**src/rtl/spartan_dsp_pkg.sv**
```systemverilog
// Shared widths, OPMODE bit positions and X/Z mux encodings for the DSP48A1-style slice.
package spartan_dsp_pkg;
   localparam int AB_W = 18;
   localparam int M_W  = 36;
   localparam int P_W  = 48;

   localparam int OPM_POST_SUB = 7;
   localparam int OPM_PRE_SUB  = 6;
   localparam int OPM_CIN      = 5;
   localparam int OPM_PRE_EN   = 4;

   typedef enum logic [1:0] {X_ZERO = 2'd0, X_M = 2'd1, X_P = 2'd2, X_DAB = 2'd3} xsel_e;
   typedef enum logic [1:0] {Z_ZERO = 2'd0, Z_PCIN = 2'd1, Z_P = 2'd2, Z_C = 2'd3} zsel_e;
endpackage

```
**src/rtl/dsp_pipe_reg.sv**
```systemverilog
// Bypassable pipeline register: sync active-high reset over clock enable; EN=0 makes it a wire.
module dsp_pipe_reg #(
   parameter int WIDTH = 18,
   parameter bit EN    = 1'b1
) (
   input  logic             i_clk,
   input  logic             i_rst,
   input  logic             i_ce,
   input  logic [WIDTH-1:0] i_d,
   output logic [WIDTH-1:0] o_q
);
   generate
      if (EN) begin : g_reg
         logic [WIDTH-1:0] r_q;
         always_ff @(posedge i_clk) begin
            if (i_rst)     r_q <= '0;
            else if (i_ce) r_q <= i_d;
         end
         assign o_q = r_q;
      end else begin : g_wire
         logic w_unused;
         assign w_unused = &{1'b0, i_clk, i_rst, i_ce};
         assign o_q      = i_d;
      end
   endgenerate
endmodule

```
**src/rtl/spartan_dsp48a1.sv**
```systemverilog
// Spartan-6 DSP48A1-style slice: pre-adder, 18x18 unsigned multiplier, 48-bit post-adder/accumulator.
// Optional elaboration-time parameter check under macro SPARTAN_DSP_PARAM_CHECK_EN.
module spartan_dsp48a1
   import spartan_dsp_pkg::*;
#(
   parameter bit    A0REG       = 1'b0,
   parameter bit    A1REG       = 1'b1,
   parameter bit    B0REG       = 1'b0,
   parameter bit    B1REG       = 1'b1,
   parameter bit    CREG        = 1'b1,
   parameter bit    DREG        = 1'b1,
   parameter bit    MREG        = 1'b1,
   parameter bit    PREG        = 1'b1,
   parameter bit    CARRYINREG  = 1'b1,
   parameter bit    CARRYOUTREG = 1'b1,
   parameter bit    OPMODEREG   = 1'b1,
   parameter string CARRYINSEL  = "OPMODE5",
   parameter string B_INPUT     = "DIRECT",
   parameter string RSTTYPE     = "SYNC"
) (
   input  logic            i_clk,
   input  logic            i_rsta,
   input  logic            i_rstb,
   input  logic            i_rstc,
   input  logic            i_rstd,
   input  logic            i_rstm,
   input  logic            i_rstp,
   input  logic            i_rstcarryin,
   input  logic            i_rstopmode,
   input  logic            i_cea,
   input  logic            i_ceb,
   input  logic            i_cec,
   input  logic            i_ced,
   input  logic            i_cem,
   input  logic            i_cep,
   input  logic            i_cecarryin,
   input  logic            i_ceopmode,
   input  logic [AB_W-1:0] i_a,
   input  logic [AB_W-1:0] i_b,
   input  logic [AB_W-1:0] i_d,
   input  logic [AB_W-1:0] i_bcin,
   input  logic [P_W-1:0]  i_c,
   input  logic [P_W-1:0]  i_pcin,
   input  logic [7:0]      i_opmode,
   input  logic            i_carryin,
   output logic [M_W-1:0]  o_m,
   output logic [P_W-1:0]  o_p,
   output logic [P_W-1:0]  o_pcout,
   output logic [AB_W-1:0] o_bcout,
   output logic            o_carryout,
   output logic            o_carryoutf
);
`ifdef SPARTAN_DSP_PARAM_CHECK_EN
   if (CARRYINSEL != "OPMODE5" && CARRYINSEL != "CARRYIN") begin : g_bad_cinsel
      $fatal(1, "spartan_dsp48a1: illegal CARRYINSEL");
   end
   if (B_INPUT != "DIRECT" && B_INPUT != "CASCADE") begin : g_bad_binput
      $fatal(1, "spartan_dsp48a1: illegal B_INPUT");
   end
   if (RSTTYPE != "SYNC") begin : g_bad_rsttype
      $fatal(1, "spartan_dsp48a1: only RSTTYPE SYNC is supported");
   end
`endif

   // Unrecognised strings fall back to the default sources.
   localparam bit CIN_FROM_PORT = (CARRYINSEL == "CARRYIN");
   localparam bit B_FROM_CASC   = (B_INPUT == "CASCADE");

   logic [AB_W-1:0] w_a0, w_a1, w_b0, w_b1, w_d, w_pre, w_b_src, w_b1_in;
   logic [P_W-1:0]  w_c, w_x, w_z;
   logic [M_W-1:0]  w_mult;
   logic [7:0]      w_opmode;
   logic            w_cin_sel, w_cin;
   logic [P_W:0]    w_r;

   assign w_b_src = B_FROM_CASC ? i_bcin : i_b;

   dsp_pipe_reg #(.WIDTH(AB_W), .EN(A0REG)) u_a0 (.i_clk(i_clk), .i_rst(i_rsta), .i_ce(i_cea), .i_d(i_a), .o_q(w_a0));
   dsp_pipe_reg #(.WIDTH(AB_W), .EN(B0REG)) u_b0 (.i_clk(i_clk), .i_rst(i_rstb), .i_ce(i_ceb), .i_d(w_b_src), .o_q(w_b0));
   dsp_pipe_reg #(.WIDTH(AB_W), .EN(DREG))  u_d  (.i_clk(i_clk), .i_rst(i_rstd), .i_ce(i_ced), .i_d(i_d), .o_q(w_d));
   dsp_pipe_reg #(.WIDTH(P_W),  .EN(CREG))  u_c  (.i_clk(i_clk), .i_rst(i_rstc), .i_ce(i_cec), .i_d(i_c), .o_q(w_c));
   dsp_pipe_reg #(.WIDTH(8), .EN(OPMODEREG)) u_opm (.i_clk(i_clk), .i_rst(i_rstopmode), .i_ce(i_ceopmode),
                                                   .i_d(i_opmode), .o_q(w_opmode));

   assign w_pre   = w_opmode[OPM_PRE_SUB] ? w_d - w_b0 : w_d + w_b0;
   assign w_b1_in = w_opmode[OPM_PRE_EN] ? w_pre : w_b0;

   dsp_pipe_reg #(.WIDTH(AB_W), .EN(A1REG)) u_a1 (.i_clk(i_clk), .i_rst(i_rsta), .i_ce(i_cea), .i_d(w_a0), .o_q(w_a1));
   dsp_pipe_reg #(.WIDTH(AB_W), .EN(B1REG)) u_b1 (.i_clk(i_clk), .i_rst(i_rstb), .i_ce(i_ceb), .i_d(w_b1_in), .o_q(w_b1));

   assign w_mult = M_W'(w_a1) * M_W'(w_b1);

   dsp_pipe_reg #(.WIDTH(M_W), .EN(MREG)) u_m (.i_clk(i_clk), .i_rst(i_rstm), .i_ce(i_cem), .i_d(w_mult), .o_q(o_m));

   assign w_cin_sel = CIN_FROM_PORT ? i_carryin : w_opmode[OPM_CIN];

   dsp_pipe_reg #(.WIDTH(1), .EN(CARRYINREG)) u_cin (.i_clk(i_clk), .i_rst(i_rstcarryin), .i_ce(i_cecarryin),
                                                    .i_d(w_cin_sel), .o_q(w_cin));

   always_comb begin
      w_x = '0;
      case (xsel_e'(w_opmode[1:0]))
         X_ZERO: w_x = '0;
         X_M:    w_x = {{(P_W-M_W){1'b0}}, o_m};
         X_P:    w_x = o_p;
         X_DAB:  w_x = {w_d[11:0], w_a1, w_b1};
      endcase
   end

   always_comb begin
      w_z = '0;
      case (zsel_e'(w_opmode[3:2]))
         Z_ZERO: w_z = '0;
         Z_PCIN: w_z = i_pcin;
         Z_P:    w_z = o_p;
         Z_C:    w_z = w_c;
      endcase
   end

   // 49-bit post-adder so bit 48 carries out (borrow when subtracting).
   assign w_r = w_opmode[OPM_POST_SUB] ? {1'b0, w_z} - ({1'b0, w_x} + (P_W+1)'(w_cin))
                                       : {1'b0, w_z} + {1'b0, w_x} + (P_W+1)'(w_cin);

   dsp_pipe_reg #(.WIDTH(P_W), .EN(PREG)) u_p (.i_clk(i_clk), .i_rst(i_rstp), .i_ce(i_cep),
                                              .i_d(w_r[P_W-1:0]), .o_q(o_p));
   dsp_pipe_reg #(.WIDTH(1), .EN(CARRYOUTREG)) u_cout (.i_clk(i_clk), .i_rst(i_rstp), .i_ce(i_cep),
                                                      .i_d(w_r[P_W]), .o_q(o_carryout));

   assign o_pcout     = o_p;
   assign o_bcout     = w_b1;
   assign o_carryoutf = o_carryout;
endmodule

```
**config.mk**
```make
export PLATFORM = ihp-sg13g2
export DESIGN_NAME = spartan_dsp48a1
export DESIGN_NICKNAME = d
export VERILOG_FILES = /design/src/rtl/spartan_dsp_pkg.sv /design/src/rtl/dsp_pipe_reg.sv /design/src/rtl/spartan_dsp48a1.sv
export SDC_FILE = /design/constraint.sdc
export NUM_CORES = 2
export LEC_CHECK = 0
export BUFFER_PORTS_ARGS = -buffer_cell sg13g2_buf_2
export CAP_MARGIN = 5
export CORE_ASPECT_RATIO = 1.75
export CORE_UTILIZATION = 57
export CTS_CLUSTER_DIAMETER = 100
export DETAILED_ROUTE_END_ITERATION = 8
export PLACE_DENSITY = 0.8
export SYNTH_ARGS = -nofsm -noshare
export SYNTH_HDL_FRONTEND = slang
export SYNTH_SLANG_ARGS = --single-unit
```
**constraint.sdc**
```tcl
create_clock -name i_clk -period 4 [get_ports i_clk]
set_clock_uncertainty 0.15 [all_clocks]
set_input_delay 0.8 -clock i_clk [delete_from_list [all_inputs] [get_ports i_clk]]
set_output_delay 0.8 -clock i_clk [all_outputs]
set_load 0.02 [all_outputs]
```
==> metrics.txt <==
Fillers=between 4000 and 5000; dpl hpwl=roughly 130 mm; vias in the first global route=about 37000; Netlist cell types=39; measured slew at the worst slew-check pin=between 0.4 and 0.5 ns; Max Cap Violations=0; worst setup margin=-0.934 ns; Bufs on Longest Clock Path=3; Initial DRT Pass Iterations=5; die area=about 0.13 mm^2; via count=41900; ANT nets after route=0; final period utilization=1.23; largest net degree at the start of global routing=17; gpl congestion=~0.6; global-route wire length before repair=between 200 and 300 mm; endpoints failing setup=38; wire length on Metal2=roughly 82 mm; Yosys reg bits=196; Total Nets Final=approximately 7000; uppermost layer routed=Metal5; Root Driver=buf_16; Inst Count DP=~6400; crit path max-delay cell type=dfrbpq_2; Hold Vio Cnt, Final=0; headroom to the max-slew limit=0.823; post-route cell area=approximately 0.073 mm^2; share of cells above drive strength 1=0.130; post-synthesis average cell area=11.6 um^2; area leader, netlist=dfrbpq_1; IO Pins=346; Worst R2R Start=u_a1.o_q[4]; vias per cell=approximately 6.3; Hold WS=around 0.15 ns; CP arrival=4.95 ns; WL Metal4=31.6 mm; CP Capture Point=u_m.o_q[31]; cts hold-fix bufs=0; Ys Warns=1; grt ovf=0; critical path class=flip-flop to flip-flop; core area=between 0.1 and 0.15 mm^2; Clock Pin Slew Worst Setup and Hold Paths=around 0.030 ns; Crit. Startpoint=u_a1.o_q[4]; Iter 0 DRT Violations=approximately 4400; worst vdd ir=6050 uV; Seq/Total Area, Yosys=0.166; HP Class=flip-flop to flip-flop; synth cell count leaders=nand2_1, xnor2_1, o21ai_1, a21oi_1, nor2_1; Initial Util=0.573; max incr delay on CP=roughly 0.22 ns; Pwr Density=118 mW/mm^2; pre-CTS setup slack=-0.822 ns; Placed Area=just under 0.07 mm^2; CTS tree=done; Rows=about 110; die width=roughly 280 um; Port Buf Inserts=326; critical path required time=roughly 4 ns; RR Endpoint=u_m.o_q[31]; crit start category=flip-flop; tap cells=0; post-route insts no fill=approximately 6700; Final Max Slew Viols=0; top post-synthesis cells by area=dfrbpq_1, xnor2_1, nand2_1; Layout area overhead=26.8%; Clk Latency, worst-skew pair=~0.32 ns; RSZ-0062 raised after global routing=true; H-tree depth=5; max-fanout violation count=1; n_diodes=0; wire length on Metal3=60.3 mm; post-synth top area share=0.166; R2R Setup Slk=-0.93 ns; Hold Crit Depth=2; wire length per cell=around 26 um; fmax=between 200 and 250 MHz; Max FO, Critical Path=8; status=finished with violations; Cells after Synth=between 4000 and 5000; storage element area=around 0.0096 mm^2; area occupied by multi-input gates=~0.042 mm^2; initial antenna violation count=0; Final min period=4.93 ns; clock sinks=just under 200; reg2reg path depth=38; Die H=approximately 460 um; CP Capture Type=flip-flop; top-count cell post-synth=nand2_1; mapped cell area=between 0.05 and 0.06 mm^2; failing checks=max-fanout violations, negative setup slack; DRC errors left=0; P_leak=2280 nW; CTS buffer count=49; final WL=roughly 170 mm; GRT Total Usage=0.169; Main synth FF type=dfrbpq_1
## routing by layer
| metal | vias to the layer above | global-route usage |
|---|---|---|
| Metal1 | 19700 | - |
| Metal4 | 110 | 0.0468 |
| Metal2 | 18400 | 0.450 |
| Metal5 | - | 0 |
| Metal3 | 3662 | 0.209 |
## metrics by stage
step	total power, mW	util	setup TNS (ns)
finish	8.66	0.727	-16.66
global route	9.01	0.727	-25.07
CTS	8.45	0.715	-8.98
detailed placement	5.76	0.676	-13.88
global placement	5.69	0.676	-11.20
floorplan	4.76	-	-0.792
## cell usage in the layout (no fill, tap or decap), types with 112 or more instances in the layout
cell | synthesis | layout
xor2_1 | 188 | 188
xnor2_1 | 513 | 513
nand2b_1 | 204 | 200
nand2_1 | 735 | 703
tiehi | 1 | 196
o21ai_1 | 430 | 430
mux2_1 | 129 | 129
nor2b_1 | 135 | 132
dfrbpq_1 | 196 | 170
a22oi_1 | 167 | 167
inv_1 | 136 | 138
nor2_1 | 408 | 384
a21oi_1 | 421 | 375
or2_1 | 112 | 112
buf_2 | 96 | 491
buf_1 | 381 | 1435
and2_1 | 115 | 112
## area by class of cell
cell class | instances | share of cell area
Clock inverter | 4 | 0.000297
Timing Repair Buffer | 2035 | 0.237
Sequential cell | 196 | 0.132
Clock buffer | 53 | 0.0307
Multi-Input combinational cell | 4052 | 0.571
Inverter | 136 | 0.0102
Tie cell | 196 | 0.0194
## cell families after synthesis
kind of cell / after synthesis / share of synthesized area
other cells: 1 / 0.000126
xor+xnor: 701 / 0.176
buf+inv: 730 / 0.121
mux: 129 / 0.0405
flops: 196 / 0.166
simple gates: 2078 / 0.302
compound gates: 1144 / 0.194
## worst max-delay path: cells and delay by family (launching register included)
| kind | cells | cell delay [ns] |
|---|---|---|
| AOI/OAI and AO/OA | 14 | 1.55 |
| DFF | 1 | 0.22 |
| and+or+nand+nor | 8 | 0.96 |
| xor gates and xnor gates | 5 | 0.68 |
| buffers and inverters | 11 | 1.22 |
## sequential cells by signal, summed over array words and instances (netlist names)
register	count
u_a1.o_q	18
u_p.o_q	48
u_m.o_q	36
u_opm.o_q	8
u_c.o_q	48
u_b1.o_q	18
u_cout.o_q	1
u_d.o_q	18
u_cin.o_q	1
## how the worst min path moves through the flow
stage                      start          end  slack, ns
global route         u_c.o_q[29]  u_c.o_q[29]       0.16
CTS                  u_c.o_q[12]  u_c.o_q[12]       0.15
floorplan           u_opm.o_q[5]    u_cin.o_q       0.12
detailed placement   u_c.o_q[25]  u_c.o_q[25]       0.14
global placement    u_opm.o_q[5]    u_cin.o_q       0.13
finish               u_c.o_q[12]  u_c.o_q[12]       0.15
## repair_timing
action / CTS / global route
setup buffers: 169 / 123
setup endpoints to repair: 31 / 46
resized for setup: 101 / 126
gates cloned: 0 / 0
pin swaps: 163 / 201
## report_power, final
part	internal [mW]	switching (mW)	total, mW
Combinational	1.38	1.74	3.12
Clock	1.79	0.819	2.61
Sequential	2.82	0.111	2.93
Total	5.99	2.67	8.66
Note: power is estimated with default switching activity, not from simulation.
